--- src/rtl/tpu_stream_core_if.sv ---
// rtl/tpu_stream_core_if.sv - pin-level byte stream bundle for tpu_stream_core
interface tpu_stream_core_if;
    logic [7:0] din;
    logic       wr;
    logic       rd;
    logic       acc;
    logic       clr;
    logic [7:0] dout;
    logic       dout_valid;
    logic       res_ready;
    logic       busy;

    modport master (
        output din, wr, rd, acc, clr,
        input  dout, dout_valid, res_ready, busy
    );

    modport slave (
        input  din, wr, rd, acc, clr,
        output dout, dout_valid, res_ready, busy
    );
endinterface

--- src/rtl/tpu_stream_core.sv ---
// rtl/tpu_stream_core.sv - byte-serial NxN matrix multiply/accumulate core; TPU_STREAM_SATURATE_EN selects saturating accumulate
module tpu_stream_core #(
    parameter int N        = 2,
    parameter int EW       = 4,
    parameter int AW       = 12,
    parameter int OUT_HOLD = 6
) (
    input  logic             clk,
    input  logic             rst,
    tpu_stream_core_if.slave bus
);
    localparam int NN = N * N;
    localparam int IW = $clog2(N);
    localparam int LW = $clog2(NN);
    localparam int PW = 2 * EW + $clog2(N);
    localparam int NB = (AW + 7) / 8;
    localparam int BW = (NB > 1) ? $clog2(NB) : 1;
    localparam int HW = (OUT_HOLD > 1) ? $clog2(OUT_HOLD) : 1;

    localparam logic [IW-1:0] LAST_N    = IW'(N - 1);
    localparam logic [LW-1:0] LAST_E    = LW'(NN - 1);
    localparam logic [BW-1:0] LAST_B    = BW'(NB - 1);
    localparam logic [HW-1:0] HOLD_INIT = HW'(OUT_HOLD - 1);

    typedef enum logic [1:0] {LOAD_A, LOAD_B, COMPUTE, READY} state_t;

    state_t state, state_n;

    // Strobe bits packed as {clr, acc, rd, wr}
    logic [3:0] s1, s2, s3, edge_p;
    logic       clr_p, acc_p, rd_p, wr_p;

    logic [LW-1:0] ld_idx, e_idx;
    logic [IW-1:0] i_c, j_c, k_c;
    logic [BW-1:0] b_idx;
    logic [HW-1:0] hold_cnt;
    logic [PW-1:0] psum;
    logic          acc_mode, res_ready, dout_valid;
    logic [7:0]    dout;

    logic [EW-1:0] a_mem [NN];
    logic [EW-1:0] b_mem [NN];
    logic [AW-1:0] acc_mem [NN];

    logic [LW-1:0]     a_idx, bm_idx, c_idx;
    logic [2*EW-1:0]   prod;
    logic [PW-1:0]     sum;
    logic [AW-1:0]     commit_ext, acc_new, commit_val;
    logic [AW:0]       acc_sum;
    logic [NB*8-1:0]   out_word, out_shift;
    logic [7:0]        out_byte;
    logic              last_mac, rd_take, hold_done, ld_last;
    logic              unused_din;

    assign unused_din = ^bus.din;

    always_ff @(posedge clk or negedge rst) begin
        if (!rst) begin
            s1 <= '0;
            s2 <= '0;
            s3 <= '0;
        end else begin
            s1 <= {bus.clr, bus.acc, bus.rd, bus.wr};
            s2 <= s1;
            s3 <= s2;
        end
    end

    assign edge_p = s2 & ~s3;
    assign clr_p  = edge_p[3];
    assign acc_p  = edge_p[2] & ~clr_p;
    assign rd_p   = edge_p[1] & ~clr_p;
    assign wr_p   = edge_p[0] & ~clr_p;

    always_comb begin
        a_idx      = LW'(i_c) * LW'(N) + LW'(k_c);
        bm_idx     = LW'(k_c) * LW'(N) + LW'(j_c);
        c_idx      = LW'(i_c) * LW'(N) + LW'(j_c);
        prod       = {{EW{1'b0}}, a_mem[a_idx]} * {{EW{1'b0}}, b_mem[bm_idx]};
        sum        = ((k_c == '0) ? '0 : psum) + PW'(prod);
        commit_ext = AW'(sum);
        acc_sum    = {1'b0, acc_mem[c_idx]} + {1'b0, commit_ext};
`ifdef TPU_STREAM_SATURATE_EN
        acc_new    = acc_sum[AW] ? '1 : acc_sum[AW-1:0];
`else
        acc_new    = acc_sum[AW-1:0];
`endif
        commit_val = acc_mode ? acc_new : commit_ext;
        last_mac   = (i_c == LAST_N) && (j_c == LAST_N) && (k_c == LAST_N);
        out_word   = (NB*8)'(acc_mem[e_idx]);
        out_shift  = out_word >> {b_idx, 3'b000};
        out_byte   = out_shift[7:0];
        rd_take    = rd_p && res_ready && !dout_valid;
        hold_done  = dout_valid && (hold_cnt == '0);
        ld_last    = (ld_idx == LAST_E);
    end

    always_ff @(posedge clk or negedge rst) begin
        if (!rst) state <= LOAD_A;
        else      state <= state_n;
    end

    always_comb begin
        state_n = state;
        if (clr_p) begin
            state_n = LOAD_A;
        end else begin
            case (state)
                LOAD_A:  if (wr_p && ld_last) state_n = LOAD_B;
                LOAD_B:  if (wr_p && ld_last) state_n = COMPUTE;
                COMPUTE: if (last_mac) state_n = READY;
                READY:   if (!res_ready && hold_done) state_n = LOAD_A;
                default: state_n = LOAD_A;
            endcase
        end
    end

    // Operand storage needs no reset: it is always rewritten before COMPUTE reads it
    always_ff @(posedge clk) begin
        if (wr_p && state == LOAD_A) a_mem[ld_idx] <= bus.din[EW-1:0];
        if (wr_p && state == LOAD_B) b_mem[ld_idx] <= bus.din[EW-1:0];
    end

    always_ff @(posedge clk or negedge rst) begin
        if (!rst) begin
            ld_idx     <= '0;
            e_idx      <= '0;
            i_c        <= '0;
            j_c        <= '0;
            k_c        <= '0;
            b_idx      <= '0;
            hold_cnt   <= '0;
            psum       <= '0;
            acc_mode   <= 1'b0;
            res_ready  <= 1'b0;
            dout_valid <= 1'b0;
            dout       <= '0;
            for (int e = 0; e < NN; e++) acc_mem[e] <= '0;
        end else if (clr_p) begin
            ld_idx     <= '0;
            e_idx      <= '0;
            i_c        <= '0;
            j_c        <= '0;
            k_c        <= '0;
            b_idx      <= '0;
            hold_cnt   <= '0;
            psum       <= '0;
            acc_mode   <= 1'b0;
            res_ready  <= 1'b0;
            dout_valid <= 1'b0;
            for (int e = 0; e < NN; e++) acc_mem[e] <= '0;
        end else begin
            if (acc_p) acc_mode <= 1'b1;
            case (state)
                LOAD_A, LOAD_B: begin
                    if (wr_p) ld_idx <= ld_last ? '0 : ld_idx + LW'(1);
                end
                COMPUTE: begin
                    psum <= sum;
                    if (k_c == LAST_N) begin
                        k_c            <= '0;
                        acc_mem[c_idx] <= commit_val;
                        if (j_c == LAST_N) begin
                            j_c <= '0;
                            i_c <= (i_c == LAST_N) ? '0 : i_c + IW'(1);
                        end else begin
                            j_c <= j_c + IW'(1);
                        end
                    end else begin
                        k_c <= k_c + IW'(1);
                    end
                    if (last_mac) res_ready <= 1'b1;
                end
                READY: begin
                    if (rd_take) begin
                        dout       <= out_byte;
                        dout_valid <= 1'b1;
                        hold_cnt   <= HOLD_INIT;
                        if (b_idx == LAST_B) begin
                            b_idx <= '0;
                            if (e_idx == LAST_E) begin
                                e_idx     <= '0;
                                res_ready <= 1'b0;
                            end else begin
                                e_idx <= e_idx + LW'(1);
                            end
                        end else begin
                            b_idx <= b_idx + BW'(1);
                        end
                    end else if (dout_valid) begin
                        if (hold_cnt == '0) dout_valid <= 1'b0;
                        else                hold_cnt   <= hold_cnt - HW'(1);
                    end
                end
                default: ;
            endcase
        end
    end

    assign bus.dout       = dout;
    assign bus.dout_valid = dout_valid;
    assign bus.res_ready  = res_ready;
    assign bus.busy       = (state == COMPUTE);
endmodule

--- src/flat_wrapper.sv ---
// flat-port wrapper written by rule: the top's interface ports become plain ports
module tpu_stream_core_flat 
#(
    parameter int N        = 2,
    parameter int EW       = 4,
    parameter int AW       = 12,
    parameter int OUT_HOLD = 6
)
  (clk, rst, bus_din, bus_wr, bus_rd, bus_acc, bus_clr, bus_dout, bus_dout_valid, bus_res_ready, bus_busy);
  tpu_stream_core_if bus_i ();
  input  logic clk;
  input  logic rst;
  input wire logic [$bits(bus_i.din)-1:0] bus_din;
  input wire logic [$bits(bus_i.wr)-1:0] bus_wr;
  input wire logic [$bits(bus_i.rd)-1:0] bus_rd;
  input wire logic [$bits(bus_i.acc)-1:0] bus_acc;
  input wire logic [$bits(bus_i.clr)-1:0] bus_clr;
  output wire logic [$bits(bus_i.dout)-1:0] bus_dout;
  output wire logic [$bits(bus_i.dout_valid)-1:0] bus_dout_valid;
  output wire logic [$bits(bus_i.res_ready)-1:0] bus_res_ready;
  output wire logic [$bits(bus_i.busy)-1:0] bus_busy;
  assign bus_i.din = bus_din;
  assign bus_i.wr = bus_wr;
  assign bus_i.rd = bus_rd;
  assign bus_i.acc = bus_acc;
  assign bus_i.clr = bus_clr;
  assign bus_dout = bus_i.dout;
  assign bus_dout_valid = bus_i.dout_valid;
  assign bus_res_ready = bus_i.res_ready;
  assign bus_busy = bus_i.busy;
  tpu_stream_core #(.N(N), .EW(EW), .AW(AW), .OUT_HOLD(OUT_HOLD)) u_core (.clk(clk), .rst(rst), .bus(bus_i));
endmodule
--- config.mk ---
export PLATFORM = asap7
export DESIGN_NAME = tpu_stream_core_flat
export DESIGN_NICKNAME = d
export VERILOG_FILES = /design/src/rtl/tpu_stream_core_if.sv /design/src/rtl/tpu_stream_core.sv /design/src/flat_wrapper.sv
export SDC_FILE = /design/constraint.sdc
export NUM_CORES = 1
export LEC_CHECK = 0
export BUFFER_PORTS_ARGS = -buffer_cell BUFx2_ASAP7_75t_R
export CORE_ASPECT_RATIO = 1.2
export CORE_UTILIZATION = 30
export CORNER = WC
export DETAILED_ROUTE_END_ITERATION = 10
export MAX_ROUTING_LAYER = M5
export PLACE_DENSITY_LB_ADDON = 0.05
export SLEW_MARGIN = 40
export SYNTH_ARGS = -nofsm -noshare
export SYNTH_HDL_FRONTEND = slang
export SYNTH_SLANG_ARGS = --single-unit
--- constraint.sdc ---
# times in ps, capacitances in fF
create_clock -name clk -period 1960 [get_ports clk]
set_input_delay 196 -clock clk [delete_from_list [all_inputs] [get_ports clk]]
set_output_delay 196 -clock clk [all_outputs]
set_load 1 [all_outputs]
* Word level (Yosys, flattened, before mapping) *
Memories as Yosys holds them, arrays and structs flattened.
Cells that the tools add are included.

word-level totals
  bits in registers = 93
  RAM bits = 32
  bits of input ports = 14
  output and inout port bits = 11
  word-level logic and storage cells = 164
  memories kept = 2

operators by class
  add/subtract/negate cells = 12
  $mul = 1
  $lt $le $gt $ge = 3
  equal/unequal tests = 13
  shift operators = 1
  muxes and demuxes = 69
  bitwise operators = 8
  reductions and logical operators = 35

memories
  memory        words  width  read ports  clocked after memory_dff  wr ports  line                   RTL
  u_core.a_mem  4      4      1           0                         1         tpu_stream_core.sv:41  logic [EW-1:0] a_mem [NN];
  u_core.b_mem  4      4      1           0                         1         tpu_stream_core.sv:42  logic [EW-1:0] b_mem [NN];

operator list
  operator              number
  $mux W48              3
  $mux W12              6
  $bmux W12 S2          2
  $bwmux W48            1
  $mux W1               32
  $mux W2               14
  $mux W9               3
  $demux W12 S2         1
  $ne A3 B1 Y1 const B  8
  $reduce_bool A2 Y1    9
  $mux W3               5
  $add A12 B9 Y12       1
  $reduce_and A3 Y1     4
  $shr A12 B4 Y8        1
  $logic_and A1 B1 Y1   10
  $add A9 B8 Y9         1
  $eq A2 B2 Y1 const B  4
  $mul A4 B4 Y8         1
  $pmux W2 S4           1
  $add A2 B1 Y2         3
  $ge A3 B3 Y1 const B  2
  $not A2 Y3            2
  $reduce_and A2 Y1     3
  $reduce_bool A3 Y1    2
  other kinds (16)      23

* Logic depth before layout (Yosys ltp) *
Gate-level depths: netlist (run 1).

  word-level depth = 11
  depth in mapped cells = 27
  mapped depth without buffers = 22

* Worst setup path after synthesis (run 1) *
OpenSTA, ideal clock, no wires.

  path type = flip-flop to flip-flop
  start = reg u_core.i_c
  end = reg u_core.acc_mem[10] in the netlist's numbering
  library setup time = 10.9 ps
  arrival = 1400.6 ps
  required time = 1949.1 ps
  path slack = 548.5 ps
  cell stages (with the launch flop) = 26
  path buffers = 5
  period minus slack after synthesis = 1411.5 ps
  cell sequence = DFFASRHQNx1 BUFx6f BUFx2 BUFx3 NAND2x1 OA211x2 AO21x1 NAND2x1 XOR2x2 AND3x1 BUFx2 NOR2x1 FAx1 FAx1 INVx1 FAx1 FAx1 FAx1 INVx1 MAJx2 OA21x2 MAJx2 AO221x2 OR3x1 AO32x1 BUFx3

between the ends
  cells in the longest elaborated chain, start to end = 11
  elaborated cells on any way between the ends = 20
  those cells by class = add/sub (4); mul (1); order compare (2); mux (10); bitwise (1); reduce/logical (1); memory (1)

RTL lines
  item                                                     line                    RTL
  from (decl)                                              tpu_stream_core.sv:34   logic [IW-1:0] i_c, j_c, k_c;
  from (signal assigned)                                   tpu_stream_core.sv:165  i_c <= (i_c == LAST_N) ? '0 : i_c + IW'(1);
  branches (longest 7 deep; another with $add A12 B9 Y12)  --
  $bwmux W48 *                                             tpu_stream_core.sv:162  acc_mem[c_idx] <= commit_val;
  $mux W48 *                                               tpu_stream_core.sv:160  if (k_c == LAST_N) begin
  $mux W48 *                                               tpu_stream_core.sv:154  case (state)
  $mux W48 *                                               tpu_stream_core.sv:139  end else if (clr_p) begin
  to (signal, indexed assignment)                          tpu_stream_core.sv:162
  to (decl)                                                tpu_stream_core.sv:43   logic [AW-1:0] acc_mem [NN];

Mark *: on every way between the ends. The select of a mux whose other input is x is not followed.
A chain may end at the register's enable or synchronous reset.

* Worst setup path after layout (run 1) *
  start = reg u_core.j_c
  end = reg u_core.acc_mem[47] in the netlist's numbering

between the ends
  cells in the longest elaborated chain, start to end = 11
  elaborated cells on any way between the ends = 20
  those cells by class = add/sub (4); mul (1); order compare (2); mux (10); bitwise (1); reduce/logical (1); memory (1)

RTL lines
  item                                                     line                    RTL
  from (decl)                                              tpu_stream_core.sv:34
  from (signal assigned)                                   tpu_stream_core.sv:167  j_c <= j_c + IW'(1);
  branches (longest 7 deep; another with $add A12 B9 Y12)  --
  $bwmux W48 *                                             tpu_stream_core.sv:162
  $mux W48 *                                               tpu_stream_core.sv:160
  $mux W48 *                                               tpu_stream_core.sv:154
  $mux W48 *                                               tpu_stream_core.sv:139

Marked as above.

==> results.ini, run 1 <==
[run_status]
status=complete, no violations

[worst_hold_path]
hold_end=u_core.s2[2]
hold_path.class=reg -> reg
min_from=u_core.s1[2]
min_path_cells=1

[job]
max_cap_viol_count=0

[yosys]
synth_top_flop_cell=DFFASRHQNx1
syn-mean-instance-area_um2=0.1367
yosysTopAreaCell=DFFASRHQNx1
synth_area_leaders=DFFASRHQNx1 29%, DFFHQNx1 7.8%, AO21x1 5.9%, NAND2x1 5.8%, NOR2x1 5.3%
syn_inst=875
ys_seq_area_share_pct=37.29
yosysTopAreaCellShare_pct=29.48
syn-cell-area_um2=119.6
ys_warn_count=1
async_flop_share_pct=74.40
synth_seq_cells=125
netlist-cell-type-count=47

[clock_network]
cts_sinks=125
post-cts-setup-buffer-count=0
clk_latency_ps=114
tritoncts=done
ctsResizeCount=0
root_buffer=BUFx8
h-tree-depth=4
clkSlewWorstSetupHoldPaths_ps=18
cts_hold_buf=0
cts_buffers=17
clk_path_buf_depth=2

[global_route]
grt_pass1_wl_um=4304
overflow=0
grt_max_degree=71
grt_pass1_vias=7398
grtUsageTotal_pct=9.631

[timing]
finalHoldViolCount=0
worst_pin_slew_ps=168.5
drv_slew=0
setup_viol_count_final=0
max_freq_mhz=710.4
relSlewSlack_pct=47.33
grt_setup_unrepaired=false
tns_ps=0
fin_skew_ps=8.958
worst_slack_ps=552.3
finalCritPeriodShare_pct=71.82
fin_crit_ps=1408

[critical_path]
critPathKind=reg -> reg
crit_chain=BUFx3 -> BUFx3 -> NAND2x1 -> OA211x2 -> AO21x1 -> NAND2x1 -> XOR2x2 -> AND3x1 -> NOR2x1 -> FAx1 -> FAx1 -> INVx1 -> FAx1 -> FAx1 -> OA22x2 -> AO221x1 -> AND2x2 -> OA211x2 -> OR4x1 -> MAJx2 -> AOI21x1 -> OR3x1 -> AO211x2
endpoint_kind=register
timing.critical_path.mode_cell=FAx1
reg2reg_depth=23
worstPathArrival_ps=1485
r2r-end=u_core.acc_mem[47]
critPathMaxFanout=20
critPathLaunchType=register
slowest_delay_ps=106
worst_path_max_delay_cell=DFFASRHQNx1
required_ps=2037
r2r-start=u_core.j_c
reg2reg_slack_ps=552

[placement]
gp_congestion=0.5830
io_buffers=20
hpwl_um=2000
post-place-ws_ps=516.3

[layout]
syn2layout_area_growth_pct=13.41
utilization_pct=34.50
antennaDiodeCount=0
drive_above_1_share_pct=28.71
nNetsFinal=1011
final_cell_mix=93 x DFFASRHQNx1, 93 x TIEHIx1, 89 x INVx1, 80 x AO21x1, 79 x NAND2x1

[drt]
drtAntennaViolNets=0
totalWireLength_um=2848
vias=8097
dr.pass1.iters=4
drt_iter0_drc=178
post_drt_wl_per_cell_um=2.464
routed_via_density=7.004
drc=0

[power_and_ir_drop]
powerDensity_nw_per_um2=1217
peakVddDrop_mv=0.6616
p_leak_nw=1672

[floorplan]
core_region_area_um2=393.1
start_util_pct=30.42
fp.dieW_um=20.22
dieHeight_um=23.87
rows=80
top_level_ports=25
die_area_um2=482.7

==> worst max-delay path, delay by kind of cell (launching register included) <==
family / cells / cell delay, ps
AO/OA/AOI/OAI: 7 / 376
adder cells (fa/ha/maj): 5 / 369
AND/OR/NAND/NOR: 7 / 322
buffers and inverters: 3 / 143
flip-flops: 1 / 106
XOR/XNOR: 1 / 46
==> routing by layer <==
layer / wire length (um) / global-route usage, % / up-vias
M6: 0 / - / 0
M1: - / - / 3111
M5: 43 / 1.875 / 0
M7: 0 / - / -
M4: 88 / 1.376 / 33
M2: 1217 / 16.73 / 4738
M3: 1499 / 15.78 / 215
==> worst max path at each step <==
stage	from	to	slack, ps	depth (start not counted)
global placement	u_core.j_c	u_core.acc_mem[47]	519	22
finish	u_core.j_c	u_core.acc_mem[47]	552	23
floorplan	u_core.i_c	u_core.acc_mem[10]	548	25
detailed placement	u_core.j_c	u_core.acc_mem[47]	516	22
CTS	u_core.j_c	u_core.acc_mem[47]	493	22
global route	u_core.j_c	u_core.acc_mem[47]	503	23
==> state kept, by name, indices dropped and copies added (netlist names) <==
name and flops:
u_core.bus.res_ready 1, u_core.bus.dout 8, u_core.i_c 1, u_core.k_c 1, u_core.bus.dout_valid 1, u_core.b_mem 16, u_core.j_c 1, u_core.b_idx 1
u_core.s1 4, u_core.s2 4, u_core.e_idx 2, u_core.ld_idx 2, u_core.hold_cnt 3, u_core.psum 9, u_core.a_mem 16, u_core.acc_mode 1
u_core.acc_mem 48, u_core.s3 4, u_core.state 2
==> area by class of cell <==
class	count	area, um^2
Fill cell	1955	257.5
Sequential cell	125	44.59
Clock buffer	25	6.692
Timing Repair Buffer	59	5.176
Multi-Input combinational cell	595	65.70
Inverter	92	4.141
Tap cell	160	4.666
Tie cell	93	4.068
Clock inverter	7	0.5832
==> cells by family (layout without fill, tap and decap cells) <==
kind of cell	after synthesis	after routing	synth area share (%)
xor+xnor	27	27	3.622
simple gates	282	282	21.14
flops	125	125	37.29
other cells	1	93	0.03658
fa+ha+maj	23	23	3.378
buf+inv	154	183	7.731
compound gates	263	263	26.80
==> cells in the mapped netlist, drive strengths merged, types with 11 or more instances <==
cell,instances
AND2,42
AND3,30
AO21,80
AO211,11
BUF,62
DFFASRHQN,93
DFFHQN,32
FA,14
INV,92
NAND2,79
NOR2,72
OA21,28
OA211,48
OAI21,12
OAI22,40
OR2,12
OR3,20
OR4,14
XNOR2,19
==> per-stage QoR <==
stage | power, mW | hold slack, ps | instance area, um^2 | cells
after detailed placement | 0.07913 | 68.52 | 127.5 | 1120
final | 0.1650 | 61.82 | 135.6 | 1156
after global routing | 0.1707 | 63.76 | 135.6 | 1156
after CTS | 0.1664 | 62.90 | 134.8 | 1152
after global placement | 0.07875 | 67.97 | 126.3 | 1106
after floorplan | 0.07465 | 67.23 | 123.6 | 967
==> power by group <==
part	total (mW)	switching, mW	internal (mW)
clock network	0.0867	0.0290	0.0576
logic	0.0271	0.0146	0.0112
registers	0.0512	0.00295	0.0480
(Power assumes the default switching activity.)
==> inputs of run 2 (changes only) <==
--- a/config.mk
+++ b/config.mk
@@ -5,6 +5,7 @@
 export SDC_FILE = /design/constraint.sdc
 export NUM_CORES = 1
 export LEC_CHECK = 0
+export ABC_AREA = 1
 export BUFFER_PORTS_ARGS = -buffer_cell BUFx2_ASAP7_75t_R
 export CORE_ASPECT_RATIO = 1.2
 export CORE_UTILIZATION = 30
==> constraint.sdc (replaced) <==
# times in ps, capacitances in fF
create_clock -name clk -period 1210 [get_ports clk]
set_input_delay 121 -clock clk [delete_from_list [all_inputs] [get_ports clk]]
set_output_delay 121 -clock clk [all_outputs]
set_load 1 [all_outputs]
==> run 2 against run 1 <==
Net effect:
- flip-flop and latch count is the same
- fmax is 21% higher
- combinational power grew to 10 times the previous value
- core utilization grew 0.71 points
- global-route usage shrank 0.12 points
- sequential share of layout area grew 1.9 points
- clock-buffer cell count is 4 lower
- non-clock buffer count grew 24
- area after synthesis shrank 7.3%
- power grew to 3.1 times the previous value
- critical path type unchanged
- critical endpoint is now u_core.acc_mem[10]
- largest power group is now combinational logic
==> results.ini, run 2 <==
[layout]
drive_above_1_share_pct=24.19  ; was 28.71%
largest_register_ffs=48  ; unchanged
antennaDiodeCount=0  ; unchanged
nNetsFinal=999  ; was 1011
top_regs=u_core.acc_mem: 48 flops, u_core.a_mem: 16 flops, u_core.b_mem: 16 flops  ; unchanged
final_cell_mix=128 x INVx1, 93 x DFFASRHQNx1, 93 x TIEHIx1, 85 x NOR2x1, 77 x AO21x1  ; was 93 x DFFASRHQNx1, 93 x TIEHIx1, 89 x INVx1, 80 x AO21x1, 79 x NAND2x1
layout_commonest_cell=INVx1
utilization_pct=35.21  ; was 34.50%
top_register=u_core.acc_mem  ; unchanged
syn2layout_area_growth_pct=15.59  ; was 13.41%
instances_no_fill=1138  ; was 1156
final_area_um2=128.1  ; was 135.6 um^2

[yosys]
synth_area_leaders=DFFASRHQNx1 32%, DFFHQNx1 8.4%, NOR2x1 6.7%, AO21x1 6.2%, AO22x1 5.4%  ; was DFFASRHQNx1 29%, DFFHQNx1 7.8%, AO21x1 5.9%, NAND2x1 5.8%, NOR2x1 5.3%
ys_warn_count=1  ; unchanged
netlist-cell-type-count=41  ; was 47
yosysTopAreaCell=DFFASRHQNx1  ; unchanged
synth_seq_cells=125  ; unchanged
synth_top_flop_cell=DFFASRHQNx1  ; unchanged
yosysTopAreaCellShare_pct=31.82  ; was 29.48%
async_flop_share_pct=74.40  ; unchanged
syn-cell-area_um2=110.8  ; was 119.6 um^2
ys_seq_area_share_pct=40.24  ; was 37.29%
yosys-top-cells-count=129 x INVx1, 93 x DFFASRHQNx1, 85 x NOR2x1  ; was 93 x DFFASRHQNx1, 89 x INVx1, 80 x AO21x1
synth_most_common_cell=INVx1  ; was DFFASRHQNx1
syn_inst=817  ; was 875
syn-mean-instance-area_um2=0.1356  ; was 0.1367 um^2

[global_route]
grt_max_degree=46  ; was 71
overflow=0  ; unchanged
grt_pass1_wl_um=3973  ; was 4304 um
grtUsageTotal_pct=9.508  ; was 9.631%
grt_pass1_vias=6926  ; was 7398

[timing]
max_freq_mhz=861.4  ; was 710.4 MHz
fin_crit_ps=1161  ; was 1408 ps
whs_ps=19.44  ; was 61.82 ps
tns_ps=0  ; unchanged
grt_setup_unrepaired=false  ; unchanged
relSlewSlack_pct=46.74  ; was 47.33%
setup_viol_count_final=0  ; unchanged
drv_slew=0  ; unchanged
finalCritPeriodShare_pct=95.95  ; was 71.82%
finalHoldViolCount=0  ; unchanged
fin_skew_ps=8.153  ; was 8.958 ps
worst_slack_ps=49.05  ; was 552.3 ps
worst_pin_slew_ps=170.4  ; was 168.5 ps

[power_and_ir_drop]
p_leak_nw=1380  ; was 1672 nW
switching_share_pct=41.32  ; was 28.21%
power_frac_comb_pct=55.1  ; was 16.4%
powerDensity_nw_per_um2=3962  ; was 1217 nW/um^2
internal-power_uw=296.4  ; was 116.8 uW
pwr-share-clk_pct=19.9  ; was 52.5%
p_sw_uw=209.7  ; was 46.56 uW
sequentialPowerShare_pct=25.0  ; was 31.0%
totalPowerFinal_uw=507.5  ; was 165.0 uW
peakVddDrop_mv=1.102  ; was 0.6616 mV

[critical_path]
endpoint_kind=register  ; unchanged
critPathMaxFanout=6  ; was 20
worst_path_max_delay_cell=DFFASRHQNx1  ; unchanged
required_ps=1300  ; was 2037 ps
slowest_delay_ps=124  ; was 106 ps
critPathTopFamily=compound AO/OA/AOI/OAI gates  ; unchanged
critPathKind=reg -> reg  ; unchanged
worstPathArrival_ps=1251  ; was 1485 ps
critPathLaunchType=register  ; unchanged
critPathBufInv=5  ; was 3

[clock_network]
clkSlewWorstSetupHoldPaths_ps=23  ; was 18 ps
cts_sinks=125  ; unchanged
cts_buffers=17  ; unchanged
root_buffer=BUFx4  ; was BUFx8
clk_latency_ps=128  ; was 114 ps
h-tree-depth=4  ; unchanged
tritoncts=done  ; unchanged
clk_path_buf_depth=2  ; unchanged

[placement]
post-place-ws_ps=23.40  ; was 516.3 ps
io_buffers=20  ; unchanged
gp_congestion=0.6182  ; was 0.5830
dp_cells=1067  ; was 1120
hpwl_um=1958  ; was 2000 um
placed_area_um2=119.8  ; was 127.5 um^2

[drt]
totalWireLength_um=2656  ; was 2848 um
post_drt_wl_per_cell_um=2.334  ; was 2.464 um
vias=7624  ; was 8097
drtAntennaViolNets=0  ; unchanged
routed_via_density=6.699  ; was 7.004
dr.pass1.iters=4  ; unchanged
drc=0  ; unchanged
drt_iter0_drc=185  ; was 178

[floorplan]
dieHeight_um=23.05  ; was 23.87 um
core_region_area_um2=363.7  ; was 393.1 um^2
fp.dieW_um=19.54  ; was 20.22 um
die_area_um2=450.5  ; was 482.7 um^2
start_util_pct=30.46  ; was 30.42%
rows=77  ; was 80
top_level_ports=25  ; unchanged

[job]
max_cap_viol_count=0  ; unchanged

[worst_hold_path]
hold_path.class=in -> reg  ; was reg -> reg

[run_status]
status=complete, no violations  ; unchanged

run 2: timing repair:
action	4_1_cts	5_1_grt
gates resized for setup	0	5
hold buffers	5	0
setup buffers	0	26
endpoints found under the setup margin	0	16
endpoints found under the hold margin	14	0
run 2: cells by family (layout without fill, tap and decap cells):
logic type	Yosys count	count (layout)	share of synthesized area (%)
AOI/OAI and AO/OA	270	270	27.53
xor gates and xnor gates	22	22	3.224
adders and majority gates	15	15	2.698
buffers and inverters	173	248	8.409
DFF	125	125	40.24
other	1	93	0.03948
and+or+nand+nor	211	211	17.86
run 2: power by group through the flow:
stage | logic (mW) | registers, mW | clock network (mW)
global route | 0.297 | 0.128 | 0.107
CTS | 0.268 | 0.126 | 0.103
floorplan | 0.233 | 0.126 | 0
finish | 0.280 | 0.127 | 0.101
detailed placement | 0.268 | 0.128 | 0
global placement | 0.264 | 0.128 | 0
run 2: per-layer routing:
layer / share of wire (%) / wire (um) / global-route usage (%)
M2: 41 / 1088 / 16.16
M5: 1.5 / 40 / 1.836
M3: 53 / 1412 / 15.83
M7: 0 / 0 / -
M4: 4.3 / 115 / 1.461
M6: 0 / 0 / -
run 2: final cells by class:
cell class / count / area [um^2]
fillers: 1784 / 235.7
multi-input cells: 518 / 56.86
flip-flops and latches: 125 / 44.59
repair buffers: 83 / 7.042
inverters: 133 / 5.992
well taps: 154 / 4.491
tie cells: 93 / 4.068
clock buffers: 21 / 4.024
clock inverters: 11 / 1.006
run 2: path summary, 6_finish.rpt:
check / start / end / slack [ps] / cells after the start
setup / recovery: u_core.k_c / u_core.acc_mem[10] / 49 / 26
hold / removal: bus_rd / u_core.s1[1] / 19 / 2
setup reg to reg: u_core.k_c / u_core.acc_mem[10] / 49 / 26
hold reg to reg: u_core.s1[1] / u_core.s2[1] / 67 / 1
max in group asynchronous: rst / u_core.acc_mem[19] / 1032 / 3
min in group asynchronous: rst / u_core.acc_mem[25] / 23 / 2
==> inputs of run 3 (changes only) <==
--- a/config.mk
+++ b/config.mk
@@ -13,6 +13,7 @@
 export DETAILED_ROUTE_END_ITERATION = 10
 export MAX_ROUTING_LAYER = M5
 export PLACE_DENSITY_LB_ADDON = 0.05
+export REMOVE_ABC_BUFFERS = 1
 export SLEW_MARGIN = 40
 export SYNTH_ARGS = -nofsm -noshare
 export SYNTH_HDL_FRONTEND = slang
==> run 3 against run 2 <==
Net effect:
- final area is 0.24% lower
- cell count decreased by 0.88%
- sequential power barely moved
- combinational power is 2% lower
- global-route usage hardly changed
- register-to-register slack better by 5 ps
- largest power group unchanged
- clock skew is 0.46 ps higher
- largest cell class unchanged
- worst setup slack improved by 5.0 ps
- clock-buffer cell count increased by 4
==> results.ini, run 3 (same netlist as run 2, synthesis figures left out) <==
[timing]
fin_crit_ps=1156  ; was 1161 ps
finalCritPeriodShare_pct=95.54  ; was 95.95%
fin_skew_ps=8.609  ; was 8.153 ps
max_freq_mhz=865.1  ; was 861.4 MHz
grt_setup_unrepaired=false  ; unchanged
tns_ps=0  ; unchanged
worst_slack_ps=54.02  ; was 49.05 ps
setup_viol_count_final=0  ; unchanged
relSlewSlack_pct=44.38  ; was 46.74%
worst_pin_slew_ps=178.0  ; was 170.4 ps
finalHoldViolCount=0  ; unchanged
drv_slew=0  ; unchanged

[power_and_ir_drop]
pwr-share-clk_pct=20.9  ; was 19.9%
power_frac_comb_pct=54.2  ; was 55.1%
internal-power_uw=296.9  ; was 296.4 uW
peakVddDrop_mv=1.227  ; was 1.102 mV
p_sw_uw=205.1  ; was 209.7 uW
switching_share_pct=40.74  ; was 41.32%
p_leak_nw=1387  ; was 1380 nW
sequentialPowerShare_pct=25.0  ; about the same
totalPowerFinal_uw=503.4  ; was 507.5 uW
powerDensity_nw_per_um2=3940  ; was 3962 nW/um^2

[layout]
antennaDiodeCount=0  ; unchanged
syn2layout_area_growth_pct=15.32  ; was 15.59%
largest_register_ffs=48  ; unchanged
drive_above_1_share_pct=23.31  ; was 24.19%
top_register=u_core.acc_mem  ; unchanged
instances_no_fill=1128  ; was 1138
layout_commonest_cell=INVx1  ; unchanged
top_regs=u_core.acc_mem: 48 flops, u_core.a_mem: 16 flops, u_core.b_mem: 16 flops  ; unchanged
final_area_um2=127.8  ; was 128.1 um^2
final_cell_mix=129 x INVx1, 93 x DFFASRHQNx1, 93 x TIEHIx1, 85 x NOR2x1, 77 x AO21x1  ; was 128 x INVx1, 93 x DFFASRHQNx1, 93 x TIEHIx1, 85 x NOR2x1, 77 x AO21x1
nNetsFinal=989  ; was 999

[drt]
routed_via_density=6.699  ; about the same
drc=0  ; unchanged
totalWireLength_um=2631  ; was 2656 um
drt_iter0_drc=202  ; was 185
dr.pass1.iters=4  ; unchanged
vias=7556  ; was 7624
drtAntennaViolNets=0  ; unchanged
post_drt_wl_per_cell_um=2.332  ; was 2.334 um

[critical_path]
cp-startpoint=u_core.k_c  ; unchanged
endpoint_kind=register  ; unchanged
reg2reg_slack_ps=54  ; was 49 ps
critPathMaxFanout=6  ; unchanged
r2r-start=u_core.k_c  ; unchanged
critPathKind=reg -> reg  ; unchanged
reg2reg_depth=25  ; was 26
worstPathArrival_ps=1243  ; was 1251 ps
critPathLaunchType=register  ; unchanged
r2r-end=u_core.acc_mem[46]  ; was u_core.acc_mem[10]
required_ps=1297  ; was 1300 ps

[worst_hold_path]
hold_end=u_core.s1[1]  ; unchanged
min_path_cells=2  ; unchanged
min_from=bus_rd  ; unchanged
hold_path.class=in -> reg  ; unchanged

[global_route]
overflow=0  ; unchanged
grtUsageTotal_pct=9.557  ; was 9.508%
grt_pass1_wl_um=4008  ; was 3973 um
grt_max_degree=70  ; was 46
grt_pass1_vias=6999  ; was 6926

[clock_network]
cts_buffers=17  ; unchanged
tritoncts=done  ; unchanged
root_buffer=BUFx4  ; unchanged
clk_latency_ps=128  ; about the same
h-tree-depth=4  ; unchanged
clk_path_buf_depth=2  ; unchanged
clkSlewWorstSetupHoldPaths_ps=24  ; was 23 ps
cts_sinks=125  ; unchanged

[floorplan]
die_area_um2=450.5  ; unchanged
core_region_area_um2=363.7  ; unchanged
dieHeight_um=23.05  ; unchanged
start_util_pct=30.46  ; unchanged
fp.dieW_um=19.54  ; unchanged
rows=77  ; unchanged
top_level_ports=25  ; unchanged

[placement]
io_buffers=20  ; unchanged
hpwl_um=1947  ; was 1958 um
placed_area_um2=120.2  ; was 119.8 um^2
post-place-ws_ps=2.632  ; was 23.40 ps
gp_congestion=0.6077  ; was 0.6182
dp_cells=1072  ; was 1067

[job]
max_cap_viol_count=0  ; unchanged

[run_status]
status=complete, no violations  ; unchanged

-- run 3: cell types whose count changed in the layout (fill, tap and decap cells not counted), sizes merged --
cell and delta:
BUF -7, INV -3
-- run 3: timing repair --
action,4_1_cts,5_1_grt
resized for setup,0,1
endpoints found under the setup margin,8,16
hold buffers,4,1
endpoints found under the hold margin,4,4
pin swaps,3,10
gates cloned,0,1
setup buffers,3,13
-- run 3: layer usage --
metal  vias up  global-route usage, %  share of wire [%]  wire (um)
M1        2877                      -                  -          -
M2        4367                  15.92                 40       1057
M3         267                  15.93                 53       1404
M4          45                  1.513                4.3        112
M5           0                  2.133                2.2         57
M6           0                      -                  0          0
M7           -                      -                  0          0
-- run 3: final cells by class --
| class | count | area (um^2) |
|---|---|---|
| multi-input combinational | 518 | 56.86 |
| tap | 154 | 4.491 |
| fill | 1781 | 236.0 |
| timing repair inverter | 1 | 0.04374 |
| tie | 93 | 4.068 |
| clock inverter | 7 | 0.4520 |
| timing repair buffer | 72 | 6.488 |
| sequential | 125 | 44.59 |
| clock buffer | 25 | 4.768 |
| inverter | 133 | 6.007 |
-- run 3: stage by stage --
stage | hold slack [ps] | util (%)
global placement | 67.22 | 32.56
finish | 19.76 | 35.13
floorplan | 67.23 | -
detailed placement | 67.72 | 33.04
CTS | 2.354 | 34.64
global route | 5.369 | 35.13
-- run 3: power by group through the flow --
| stage | logic (mW) | registers [mW] | clock network [mW] |
|---|---|---|---|
| after floorplan | 0.218 | 0.131 | 0 |
| after global placement | 0.261 | 0.129 | 0 |
| after detailed placement | 0.265 | 0.129 | 0 |
| after CTS | 0.267 | 0.126 | 0.108 |
| after global routing | 0.289 | 0.127 | 0.111 |
| final | 0.273 | 0.126 | 0.105 |
-- run 3: worst max path at each step --
stage	end	slack [ps]	cells past startpoint
after CTS	u_core.acc_mem[46]	9	25
after floorplan	u_core.acc_mem[34]	-98	23
after global placement	u_core.acc_mem[46]	1	25
final	u_core.acc_mem[46]	54	25
after global routing	u_core.acc_mem[46]	1	25
after detailed placement	u_core.acc_mem[46]	3	25
-- run 3: worst max-delay path: stages, from the launching register on --
cell and delay [ps]:
DFFASRHQNx1 121, BUFx6f 47, BUFx3 37, AO21x1 37, NAND2x1 34, NAND2x1 27, XOR2x2 47, XOR2x2 52
FAx1 58, INVx1 29, FAx1 97, FAx1 73, FAx1 45, INVx1 31, AND3x1 41, OA22x2 42
INVx1 30, AOI21x1 43, INVx1 29, AOI21x1 28, OAI21x1 26, AOI21x1 36, NAND2x1 22, NAND2x1 28
NAND2x2 26, OAI21x1 22
